**config.mk**
```make
export PLATFORM = ihp-sg13g2
export DESIGN_NAME = v4_pulse_gen
export DESIGN_NICKNAME = d
export VERILOG_FILES = /design/src/rtl/v4_pulse_gen.sv
export SDC_FILE = /design/constraint.sdc
export NUM_CORES = 1
export LEC_CHECK = 0
export BUFFER_PORTS_ARGS = -buffer_cell sg13g2_buf_2
export CORE_ASPECT_RATIO = 1.4
export CORE_MARGIN = 20
export CORE_UTILIZATION = 47
export DETAILED_ROUTE_END_ITERATION = 10
export GPL_ROUTABILITY_DRIVEN = 0
export PLACE_DENSITY = 0.64
export SLEW_MARGIN = 20
export SYNTH_ARGS = -nofsm -noshare
export SYNTH_HDL_FRONTEND = slang
export SYNTH_SLANG_ARGS = --single-unit
```
**constraint.sdc**
```tcl
create_clock -name clk -period 2.3 [get_ports clk]
set_input_delay 0.46 -clock clk [delete_from_list [all_inputs] [get_ports clk]]
set_output_delay 0.46 -clock clk [all_outputs]
set_load 0.03 [all_outputs]
```
**src/rtl/v4_pulse_gen.sv**
```systemverilog
// Synthetic preamp-style pulse source: baseline, linear rise, exponential decay, with pile-up.
// Optional output noise from a 16-bit LFSR is enabled by defining V4_PULSE_GEN_NOISE_EN.
module v4_pulse_gen #(
  parameter int SIZE_ADC_DATA = 12,
  parameter int BASELINE      = 100,
  parameter int RISE_SHIFT    = 2,
  parameter int DECAY_SHIFT   = 4,
  parameter int FRAC          = 8
) (
  input  logic                     clk,
  input  logic                     reset,
  input  logic                     start,
  input  logic [SIZE_ADC_DATA-1:0] amplitude,
  output logic                     ready,
  output logic [SIZE_ADC_DATA-1:0] output_data,
  output logic [15:0]              pulse_count
);

  localparam int ACC_W = SIZE_ADC_DATA + FRAC + 1;
  localparam int RC_W  = RISE_SHIFT + 1;
  localparam int SW    = SIZE_ADC_DATA + 3;
  localparam logic [RC_W-1:0]          RISE_LAST = RC_W'((1 << RISE_SHIFT) - 1);
  localparam logic [ACC_W-1:0]         ACC_MAX   = {1'b0, {SIZE_ADC_DATA{1'b1}}, {FRAC{1'b0}}};
  localparam logic [SIZE_ADC_DATA-1:0] OUT_MAX   = '1;

  typedef enum logic [1:0] {IDLE, RISE, DECAY} state_t;

  state_t                   state;
  logic [ACC_W-1:0]         acc;
  logic [ACC_W-1:0]         step;
  logic [ACC_W-1:0]         new_step;
  logic [ACC_W-1:0]         rise_next;
  logic [ACC_W-1:0]         dec_amt;
  logic [ACC_W-1:0]         acc_dec;
  logic [ACC_W:0]           acc_sum;
  logic [SIZE_ADC_DATA:0]   acc_int;
  logic [SW-1:0]            out_sum;
  logic [SIZE_ADC_DATA-1:0] out_next;
  logic [RC_W-1:0]          rise_cnt;
  logic                     accept;

  assign ready  = reset && (state != RISE);
  assign accept = start && ready;

  assign new_step  = (ACC_W'(amplitude) << FRAC) >> RISE_SHIFT;
  assign acc_sum   = {1'b0, acc} + {1'b0, step};
  assign rise_next = (acc_sum > {1'b0, ACC_MAX}) ? ACC_MAX : acc_sum[ACC_W-1:0];
  assign dec_amt   = ((acc >> DECAY_SHIFT) == '0) ? ACC_W'(1) : (acc >> DECAY_SHIFT);
  assign acc_dec   = acc - dec_amt;
  assign acc_int   = acc[ACC_W-1:FRAC];

`ifdef V4_PULSE_GEN_NOISE_EN
  logic [15:0] lfsr;
  logic        lfsr_fb;

  assign lfsr_fb = lfsr[15] ^ lfsr[13] ^ lfsr[12] ^ lfsr[10];

  always_ff @(posedge clk) begin
    if (!reset) lfsr <= 16'hACE1;
    else        lfsr <= {lfsr[14:0], lfsr_fb};
  end

  // Noise term lfsr[2:0]-4 spans -4..+3; the sum may go negative before clamping.
  assign out_sum = SW'(BASELINE) + SW'(acc_int) + SW'(lfsr[2:0]) - SW'(4);
`else
  assign out_sum = SW'(BASELINE) + SW'(acc_int);
`endif

  assign out_next = out_sum[SW-1] ? '0 :
                    (out_sum[SW-2:0] > (SW-1)'(OUT_MAX)) ? OUT_MAX :
                    out_sum[SIZE_ADC_DATA-1:0];

  // Acceptance in DECAY keeps acc so a new pulse stacks on the remaining tail.
  always_ff @(posedge clk) begin
    if (!reset) begin
      state       <= IDLE;
      acc         <= '0;
      step        <= '0;
      rise_cnt    <= '0;
      output_data <= '0;
      pulse_count <= '0;
    end else begin
      output_data <= out_next;
      case (state)
        IDLE: begin
          acc <= '0;
          if (accept) begin
            step        <= new_step;
            rise_cnt    <= '0;
            pulse_count <= pulse_count + 16'd1;
            state       <= RISE;
          end
        end
        RISE: begin
          acc      <= rise_next;
          rise_cnt <= rise_cnt + 1'b1;
          if (rise_cnt == RISE_LAST) state <= DECAY;
        end
        DECAY: begin
          if (accept) begin
            step        <= new_step;
            rise_cnt    <= '0;
            pulse_count <= pulse_count + 16'd1;
            state       <= RISE;
          end else if (acc_int == '0) begin
            acc   <= '0;
            state <= IDLE;
          end else begin
            acc <= acc_dec;
          end
        end
        default: state <= IDLE;
      endcase
    end
  end

endmodule

```
Yosys cells after proc, flatten, opt, wreduce, memory -nomap -nowiden
Index checks and enable logic that the tools add are counted.

operators by class
  eq/ne operators = 9
  add/subtract/negate cells = 5
  divide/modulo/power cells = 0
  multiply operators = 0
  shift-type cells = 0
  multiplexer cells = 13
  magnitude comparators = 2
  bitwise gates (word level) = 1
  reduce and logical (&&, ||, !) cells = 13

operators with widths
  operator               number
  $mux 21                3
  $pmux 21 s3            1
  $add 21x18->22         1
  $gt 22x20->1 const B   1
  $logic_not 21->1       1
  $sub 21x17->21         1
  $mux 17                1
  $add 16x1->16 const B  1
  $add 7x13->14 const A  1
  $gt 14x12->1 const B   1
  $logic_not 13->1       1
  $mux 12                1
  $mux 2                 4
  $ne 2x2->1 const B     3
  $pmux 2 s3             1
  $pmux 3 s2             1
  $reduce_and 2->1       3
  $ne 2x1->1 const B     2
  $reduce_or 2->1        2
  $add 3x1->3 const B    1
  $eq 3x2->1 const B     1
  $mux 3                 1
  $ne 3x3->1 const B     1
  $reduce_and 3->1       1
  other kinds (7)        8

word-level totals
  input bits = 15
  memory bits (writable) = 0
  logic and storage cells = 49
  bits in latches = 0
  ROM bits = 0
  memories kept = 0
  output and inout port bits = 29
  flip-flop bits (word level) = 66

Logic depth before layout (Yosys ltp)
Gate-level depths: netlist of the first run.

  depth after elaboration = 6
  mapped depth = 15
  gate-level depth less buffers = 11

Least setup slack after synthesis of the first run
No wires, ideal clock.

  path type = input to register
  from = in start
  to = reg pulse_count[15]
  stages on the path = 13
  setup time = 0.122 ns
  setup slack = 0.161 ns
  required time = 2.178 ns
  buffers on the path = 2
  arrival time = 2.016 ns
  cells stage by stage = nand2_1 > nor2_2 > and4_1 > buf_1 > and4_1 > nand3_1 > nor2_1 > and2_1 > and3_1 > buf_1 > nand4_1 > xor2_1 > nor2_1

between the ends
  word-level cells in the longest chain between the ends = 2

RTL lines
  what                               RTL line  RTL
  start: declaration                 12        input logic start,
  $logic_and 1x1->1                  43        assign accept = start && ready;
  $reduce_and 2->1 (no source line)  --
  end signal: assignment             90        pulse_count <= pulse_count + 16'd1;
  end signal: assignment             103       pulse_count <= pulse_count + 16'd1;
  end: declaration                   16        output logic [15:0] pulse_count

No other way between the ends.
A chain may end at the register's enable or synchronous reset.

Worst setup path in the final report of the first run
  from = reg acc[9]
  to = reg acc[16]

between the ends
  word-level cells in the longest chain between the ends = 6
  elaborated cells between the ends (all ways) = 10
  those cells by class = add/sub (2); order compare (1); mux (5); reduce/logical (2)

RTL lines
  what                                                                    RTL line  RTL
  start: declaration                                                      29        logic [ACC_W-1:0] acc;
  start signal: assignment                                                95        acc <= rise_next;
  parallel branches: the longest is 5 deep, another holds $add 21x18->22  --
  $pmux 21 s3 (*)                                                         84        case (state)

Every way passes the cells marked *. The select of a mux whose other input is x is not followed.

==> results of run 1 <==
-- worst paths after layout --
check                                   end    startpoint  depth (start not counted)  slack (ns)
worst min-delay path               step[11]  amplitude[5]                          3        0.33
worst max-delay path                acc[16]        acc[9]                         13        0.08
worst max register to register      acc[16]        acc[9]                         13        0.08
worst min register to register  rise_cnt[2]   rise_cnt[2]                          2        0.33
-- layer usage --
metal,vias up,routed length [um]
Metal1,2797,-
Metal2,2560,12120
Metal3,255,8504
Metal4,7,1727
Metal5,-,75
-- power breakdown --
part	switching, mW	internal (mW)
Clock	0.453	1.06
Sequential	0.0151	1.58
Combinational	0.167	0.111
-- final cells by class --
type	instances	share of cell area, %
inverters	24	1.135
tie cells	66	4.161
repair buffers	147	10.55
clock inverters	14	0.6620
multi-input cells	561	48.82
clock buffers	17	6.510
flip-flops and latches	66	28.17
-- state kept, by name (all words and copies together) (netlist names) --
signal       cells
step            12
rise_cnt         3
state            2
output_data     12
pulse_count     16
acc             21
-- stage by stage --
stage	total power [mW]	TNS, ns
2_1_floorplan	1.797	0
3_3_place_gp	1.861	-0.1041
3_5_place_dp	1.864	-0.2238
4_1_cts	3.393	0
5_1_grt	3.492	-0.2012
6_report	3.386	0
-- Yosys cell counts (all sizes together) (6+ instances only) --
cell type / number / share of area, %
and3: 6 / 0.80
nor2b: 13 / 1.2
nand2: 96 / 7.4
nor2: 70 / 5.4
mux2: 9 / 1.7
or2: 11 / 1.1
and2: 14 / 1.3
dfrbpq: 66 / 34
o21ai: 50 / 4.8
nor3: 21 / 2.1
xor2: 25 / 3.8
a21oi: 77 / 7.4
nand2b: 22 / 2.1
a22oi: 12 / 1.4
a21o: 11 / 1.5
xnor2: 36 / 5.5
nand4: 12 / 1.4
buf: 62 / 5.9
inv: 24 / 1.4
a221oi: 24 / 3.7
nor4: 13 / 1.6
nand3: 24 / 2.3
-- worst max-delay path, stage by stage (launching register included) --
cell and delay (ns):
dfrbpq_2 0.20, buf_8 0.08, or4_1 0.26, nor4_2 0.19, nand4_1 0.16, buf_2 0.14
nand4_1 0.05, and4_1 0.20, a221oi_1 0.10, and2_2 0.13, a22oi_1 0.13, a21oi_2 0.12
mux2_1 0.16, a221oi_1 0.15
-- logic make-up after synthesis --
family / count (synthesis) / share of synthesized area [%]
compound gates: 174 / 18.69
xor+xnor: 61 / 9.317
buf+inv: 86 / 7.312
flops: 66 / 34.02
mux: 9 / 1.718
other cells: 1 / 0.07637
simple gates: 317 / 28.87
-- cell usage in the layout (no fill, tap or decap), types with 25 or more instances in the layout --
cell type / count
nand2_1: 94
buf_1: 88
a21oi_1: 75
nor2_1: 67
tiehi: 66
dfrbpq_1: 61
buf_2: 55
o21ai_1: 50
inv_1: 38
xnor2_1: 36
xor2_1: 25
-- timing repair --
action,in CTS,in global routing
setup buffers,2,23
pin swaps,3,23
endpoints found under the setup margin,4,11
gates cloned,0,0
resized for setup,6,22
hold buffers,0,0
==> qor.yml, run 1 <==
status: "finished with violations"
violations: "fanout limit"
vdd_drop_max_uv: 18810
synth_top_flop_cell: "dfrbpq_1"
routedWlPerCell_um: 25.06
area_delta_synth_final_pct: 21.12
die_area_mm2: 0.03336
fin_nets: 898
ant_nets: 0
postSynthAreaPerCell_um2: 13.31
hold_class: "primary input to flop"
die_x_um: 160.2
final.min_clock_period_ns: 2.222
clockBufferDepth: 2
via_per_inst: 6.278
num_rows: 43
cts_tree: "done"
hold_viol: 0
layout_setup_ws_ns: 0.07838
placed_cells: 840
cp_max_fo: 5
ys_warn_count: 1
drive_gt1_share_pct: 10.84
diodes: 0
grt_max_degree: 17
endpoint_kind: "flop"
grtUsagemetal2_pct: 25.70
gr-total-overflow: 0
fillers: 1117
cp.arrival_ns: 2.37
pre_cts_ws_ns: -0.1447
maxSlewHeadroom_pct: 81.23
gr-usage-metal4_pct: 0.6520
setup_viol: 0
worstSetupPathType: "flop to flop"
drv_fanout: 1
busiest_layer: "Metal2"
port_buffers: 43
finalMaxSlewViolations: 0
antenna_found_initial: 0
ioPinCount: 44
taps: 0
grt_pass1_vias: 5232
firstDrtPassIters: 4
grt_usage_pct: 9.224
die_h_um: 208.3
hpwl_um: 17470
synth_area_mm2: 0.009504
drt-total-wl_um: 22430
worst_pin_slew_ns: 0.4706
fmax_ghz: 0.4501
clk_transition_reported_paths_ns: 0.03
root_buffer: "buf_8"
seq_area_mm2: 0.003242
p_per_area_mw_per_mm2: 294.2
grt_pass1_wl_um: 34730
coreArea_mm2: 0.01950
fin_hold_ws_ns: 0.3268
synth_cells: 714
multi_input_area_mm2: 0.005619
finalCritPeriodShare_pct: 96.59
htree_levels: 4
design_area_mm2: 0.01151
p_leak_nw: 554.3
vias: 5619
max_cap_viol_count: 0
placed_area_mm2: 0.01040
use_metal3_pct: 12.41
synth-seq-area-share_pct: 34.02
cts_buffers: 17
insertion_delay_ns: 0.30
rsz0062_at_grt: "true"
fin_skew_ns: 0.009467
synth_cell_type_count: 36
start_util_pct: 48.73
synth_seq_cells: 66
cp_data_required_time_ns: 2.45
instances_no_fill: 895
startpoint_type: "flop"
drc: 0
drt_iter0_markers: 466
cts.sinks: 66
final_util_pct: 59.01
(Power assumes the default switching activity.)
==> run 2, diff against run 1 <==
Settings changed: BUFFER_PORTS_ARGS -buffer_cell sg13g2_buf_2 to -buffer_cell sg13g2_buf_4.
Clock period 2.3 ns to 2.5 ns, I/O delays scaled along.
==> qor.yml, run 2 (synthesis gave the netlist of run 1 again) <==
instances_no_fill: 856  # was 895
grt_pass1_wl_um: 33260  # was 34730 um
ioPinCount: 44  # unchanged
root_buffer: "buf_8"  # unchanged
port_buffers: 43  # unchanged
final_common_cell: "nand2_1"  # unchanged
worst_pin_slew_ns: 0.3611  # was 0.4706 ns
maxSlewHeadroom_pct: 85.60  # was 81.23%
cts_buffers: 17  # unchanged
drc: 0  # unchanged
rsz0062_at_grt: "false"  # was true
max_cap_viol_count: 0  # unchanged
crit_family: "simple AND/OR/NAND/NOR gates"  # unchanged
taps: 0  # unchanged
p_leak_nw: 558.1  # was 554.3 nW
violations: "fanout limit"  # unchanged
setup_tns_ns: 0  # unchanged
cp_data_required_time_ns: 2.66  # was 2.45 ns
drt_iter0_markers: 438  # was 466
clockBufferDepth: 2  # unchanged
final_cell_mix: "94 x nand2_1, 76 x a21oi_1, 68 x nor2_1, 66 x tiehi, 65 x dfrbpq_1"  # was 94 x nand2_1, 88 x buf_1, 75 x a21oi_1, 67 x nor2_1, 66 x tiehi
routedWlPerCell_um: 24.48  # was 25.06 um
clk_transition_reported_paths_ns: 0.03  # about the same
drive_gt1_share_pct: 8.178  # was 10.84%
placed_cells: 825  # was 840
final_util_pct: 58.18  # was 59.01%
vias: 5335  # was 5619
cp_max_fo: 6  # was 5
cpPeakStageDelay_ns: 0.26  # about the same
coreArea_mm2: 0.01950  # unchanged
cts.sinks: 66  # unchanged
endpoint_kind: "flop"  # unchanged
worstSetupPathType: "flop to flop"  # unchanged
num_rows: 43  # unchanged
diodes: 0  # unchanged
crit_buf_inv: 0  # was 2
start_util_pct: 48.73  # unchanged
fin_nets: 859  # was 898
final.min_clock_period_ns: 2.364  # was 2.222 ns
setup_viol: 0  # unchanged
largest_reg_flops: 21  # unchanged
pre_cts_ws_ns: 0.1441  # was -0.1447 ns
vdd_drop_max_uv: 4816  # was 18810 uV
gr-total-overflow: 0  # unchanged
cp.arrival_ns: 2.52  # was 2.37 ns
die_x_um: 160.2  # unchanged
layout_setup_ws_ns: 0.1363  # was 0.07838 ns
startpoint_type: "flop"  # unchanged
crit_chain: "or4_1 > nor4_1 > nand4_1 > and3_1 > a221oi_1 > or4_1 > o21ai_1 > a22oi_1 > a21oi_1 > mux2_1 > a221oi_1"  # was buf_8 > or4_1 > nor4_2 > nand4_1 > buf_2 > nand4_1 > and4_1 > a221oi_1 > and2_2 > a22oi_1 > a21oi_2 > mux2_1 > a221oi_1
cts_tree: "done"  # unchanged
grt_max_degree: 17  # unchanged
fmax_ghz: 0.4231  # was 0.4501 GHz
finalMaxSlewViolations: 0  # unchanged
biggestRegsByFlops: "acc (21), pulse_count (16)"  # unchanged
drv_fanout: 1  # unchanged
hold_viol: 0  # unchanged
ant_nets: 0  # unchanged
firstDrtPassIters: 5  # was 4
hold_class: "flop to flop"  # was primary input to flop
placed_area_mm2: 0.01051  # was 0.01040 mm2
fin_skew_ns: 0.01344  # was 0.009467 ns
cp_slowest_cell: "or4_1"  # unchanged
hpwl_um: 16930  # was 17470 um
status: "finished with violations"  # unchanged
antenna_found_initial: 0  # unchanged
via_per_inst: 6.232  # was 6.278
area_delta_synth_final_pct: 19.40  # was 21.12%
insertion_delay_ns: 0.30  # about the same
drt-total-wl_um: 20960  # was 22430 um
design_area_mm2: 0.01135  # was 0.01151 mm2
p_per_area_mw_per_mm2: 272.9  # was 294.2 mW/mm2
grt_usage_pct: 8.697  # was 9.224%
grt_pass1_vias: 5086  # was 5232
largest-register: "acc"  # unchanged
finalCritPeriodShare_pct: 94.55  # was 96.59%
die_area_mm2: 0.03336  # unchanged
die_h_um: 208.3  # unchanged
htree_levels: 4  # unchanged
## run 2: cell count changes in the layout (fill, tap and decap cells not counted), moves of 2 or more
cell,previous run,this run
nor4_2,4,2
buf_1,88,64
buf_2,55,1
nor2b_1,11,13
buf_8,3,1
buf_4,2,43
nor2b_2,2,0
dfrbpq_1,61,65
dfrbpq_2,5,1
nor4_1,9,11
## run 2: final cells by class
| cell class | instances | area (um2) |
|---|---|---|
| repair buffers | 108 | 1098 |
| inverters | 24 | 130.6 |
| flip-flops and latches | 66 | 3235 |
| multi-input cells | 561 | 5579 |
| tie cells | 66 | 479.0 |
| clock buffers | 17 | 749.3 |
| clock inverters | 14 | 76.20 |
| fillers | 1134 | 8158 |
## run 2: worst reg2reg max path: stages, from the launching register on
cell and delay, ns:
dfrbpq_1 0.24, or4_1 0.26, nor4_1 0.19, nand4_1 0.21
and3_1 0.20, a221oi_1 0.17, or4_1 0.16, o21ai_1 0.17
a22oi_1 0.17, a21oi_1 0.18, mux2_1 0.16, a221oi_1 0.14
## run 2: power breakdown
group,internal [mW],switching [mW],total (mW)
Sequential,1.45,0.0156,1.47
Combinational,0.0983,0.146,0.244
Clock,0.973,0.409,1.38
## run 2: routing by layer
layer | wire length [um] | vias to the layer above | share of wire [%] | global-route usage, %
Metal5 | 0 | - | 0 | 0
Metal4 | 1735 | 0 | 8.3 | 0.9433
Metal3 | 7999 | 252 | 38 | 11.47
Metal2 | 11220 | 2363 | 54 | 24.22
Metal1 | - | 2720 | - | -
## run 2: stage by stage
step | total power [mW] | hold WS [ns]
after detailed placement | 1.720 | 0.3051
after floorplan | 1.654 | 0.2976
after CTS | 3.116 | 0.3201
final | 3.097 | 0.3189
after global routing | 3.194 | 0.3470
after global placement | 1.717 | 0.3035
## run 2: path summary, 6_finish.rpt
check	startpoint	end	slack, ns	depth (start not counted)
setup / recovery	acc[9]	acc[16]	0.14	11
hold / removal	step[13]	step[13]	0.32	2
setup reg to reg	acc[9]	acc[16]	0.14	11
hold reg to reg	step[13]	step[13]	0.32	2
## run 2: timing repair
item / 4_1_cts / 5_1_grt
hold buffers: 0 / 0
endpoints found under the setup margin: 0 / 10
gates resized for setup: 0 / 2
setup buffers: 0 / 0
hold endpoints to repair: 0 / 0
==> run 3, diff against run 2 <==
Settings changed: CORE_UTILIZATION 47 to 43, CTS_BUF_LIST set to sg13g2_buf_8 sg13g2_buf_16, PLACE_DENSITY 0.64 to 0.6.
==> qor.yml, run 3 (synthesis gave the netlist of run 1 again) <==
p_leak_nw: 677.5  # was 558.1 nW
root_buffer: "buf_8"  # unchanged
firstDrtPassIters: 5  # unchanged
grt_max_degree: 17  # unchanged
ioPinCount: 44  # unchanged
cts_tree: "done"  # unchanged
via_per_inst: 6.294  # was 6.232
final_common_cell: "nand2_1"  # unchanged
drc: 0  # unchanged
largest_reg_flops: 21  # unchanged
cp-startpoint: "acc[8]"  # was acc[9]
clockBufferDepth: 2  # unchanged
r2r_start: "acc[8]"  # was acc[9]
drv_fanout: 1  # unchanged
die_area_mm2: 0.03576  # was 0.03336 mm2
cp_data_required_time_ns: 2.68  # was 2.66 ns
die_x_um: 165.6  # was 160.2 um
htree_levels: 4  # unchanged
biggestRegsByFlops: "acc (21), pulse_count (16)"  # unchanged
start_util_pct: 44.60  # was 48.73%
vias: 5413  # was 5335
antenna_found_initial: 0  # unchanged
p_per_area_mw_per_mm2: 273.0  # was 272.9 mW/mm2
hpwl_um: 17610  # was 16930 um
startpoint_type: "flop"  # unchanged
drt_iter0_markers: 380  # was 438
finalMaxSlewViolations: 0  # unchanged
rsz0062_at_grt: "false"  # unchanged
insertion_delay_ns: 0.30  # about the same
gr-total-overflow: 0  # unchanged
fillers: 1247  # was 1134
instances_no_fill: 860  # was 856
largest-register: "acc"  # unchanged
hold_buffers: 0  # unchanged
status: "finished with violations"  # unchanged
clk_transition_reported_paths_ns: 0.03  # about the same
maxSlewHeadroom_pct: 83.53  # was 85.60%
max_cap_viol_count: 0  # unchanged
worst_pin_slew_ns: 0.4130  # was 0.3611 ns
hp-start: "step[17]"  # was step[13]
cp.arrival_ns: 2.51  # was 2.52 ns
grt_usage_pct: 8.542  # was 8.697%
ant_nets: 0  # unchanged
setup_viol: 0  # unchanged
fmax_ghz: 0.4292  # was 0.4231 GHz
final.min_clock_period_ns: 2.330  # was 2.364 ns
drt-total-wl_um: 22020  # was 20960 um
diodes: 0  # unchanged
endpoint_kind: "flop"  # unchanged
finalCritPeriodShare_pct: 93.20  # was 94.55%
num_rows: 45  # was 43
grt_pass1_wl_um: 34740  # was 33260 um
final_cell_mix: "94 x nand2_1, 76 x a21oi_1, 68 x nor2_1, 67 x buf_1, 66 x tiehi"  # was 94 x nand2_1, 76 x a21oi_1, 68 x nor2_1, 66 x tiehi, 65 x dfrbpq_1
hold_viol: 0  # unchanged
hold_class: "flop to flop"  # unchanged
cp_max_fo: 7  # was 6
placed_cells: 826  # was 825
die_h_um: 215.9  # was 208.3 um
port_buffers: 43  # unchanged
violations: "fanout limit"  # unchanged
worstSetupPathType: "flop to flop"  # unchanged
fin_nets: 863  # was 859
grt_pass1_vias: 5167  # was 5086
coreArea_mm2: 0.02131  # was 0.01950 mm2
fin_skew_ns: 0.01118  # was 0.01344 ns
vdd_drop_max_uv: 4330  # was 4816 uV
area_delta_synth_final_pct: 19.72  # was 19.40%
cts.sinks: 66  # unchanged
taps: 0  # unchanged
drive_gt1_share_pct: 8.488  # was 8.178%
routedWlPerCell_um: 25.60  # was 24.48 um
setup_tns_ns: 0  # unchanged
cts_buffers: 17  # unchanged
run 3: cell types whose count changed in the layout (fill, tap and decap cells not counted), sizes merged:
cell / before / now
buf: 125 / 129
run 3: path summary, 6_finish.rpt:
check                           slack, ns        to  cells after the start
worst max-delay path                 0.17    acc[1]                     14
worst min-delay path                 0.34  step[17]                      2
worst min register to register       0.34  step[17]                      2
worst max register to register       0.17    acc[1]                     14
run 3: repair_timing:
| action | in CTS | in global routing |
|---|---|---|
| setup endpoints to repair | 0 | 16 |
| setup buffers | 0 | 4 |
| resized for setup | 0 | 4 |
run 3: power breakdown:
part	internal (mW)	total [mW]	switching, mW
Combinational	0.0992	0.243	0.144
Clock	0.973	1.39	0.418
Sequential	1.45	1.47	0.0166
run 3: layout make-up:
class	instances	area [um2]	area share (%)
inverters	24	130.6	1.148
clock inverters	14	76.20	0.6697
repair buffers	112	1134	9.967
flip-flops and latches	66	3241	28.48
clock buffers	17	749.3	6.586
tie cells	66	479.0	4.210
multi-input cells	561	5568	48.94
run 3: layer usage:
metal | global-route usage [%] | wire, um
Metal5 | 0 | 30
Metal2 | 24.71 | 12300
Metal3 | 11.07 | 8314
Metal4 | 0.3636 | 1370
run 3: stage by stage:
step / util, % / total power [mW] / hold slack (ns) / setup slack (ns) / cell area [um2]
2_1_floorplan: - / 1.654 / 0.2976 / 0.3214 / 9976
3_3_place_gp: 49.35 / 1.718 / 0.3134 / 0.1075 / 10520
3_5_place_dp: 49.35 / 1.721 / 0.3269 / 0.08158 / 10520
4_1_cts: 53.22 / 3.131 / 0.3372 / 0.03435 / 11340
5_1_grt: 53.39 / 3.210 / 0.3435 / 0.01192 / 11380
6_report: 53.39 / 3.106 / 0.3368 / 0.1700 / 11380
run 3: worst max-delay path: stages, from the launching register on:
cell and delay (ns):
dfrbpq_1 0.26, nor2_1 0.10, nor4_2 0.20, o21ai_1 0.13
a221oi_1 0.23, buf_1 0.15, xnor2_1 0.14, or4_1 0.27
nor2_1 0.09, nand4_1 0.15, nand3_1 0.09, buf_4 0.13
buf_1 0.10, a21oi_1 0.06, or2_1 0.11
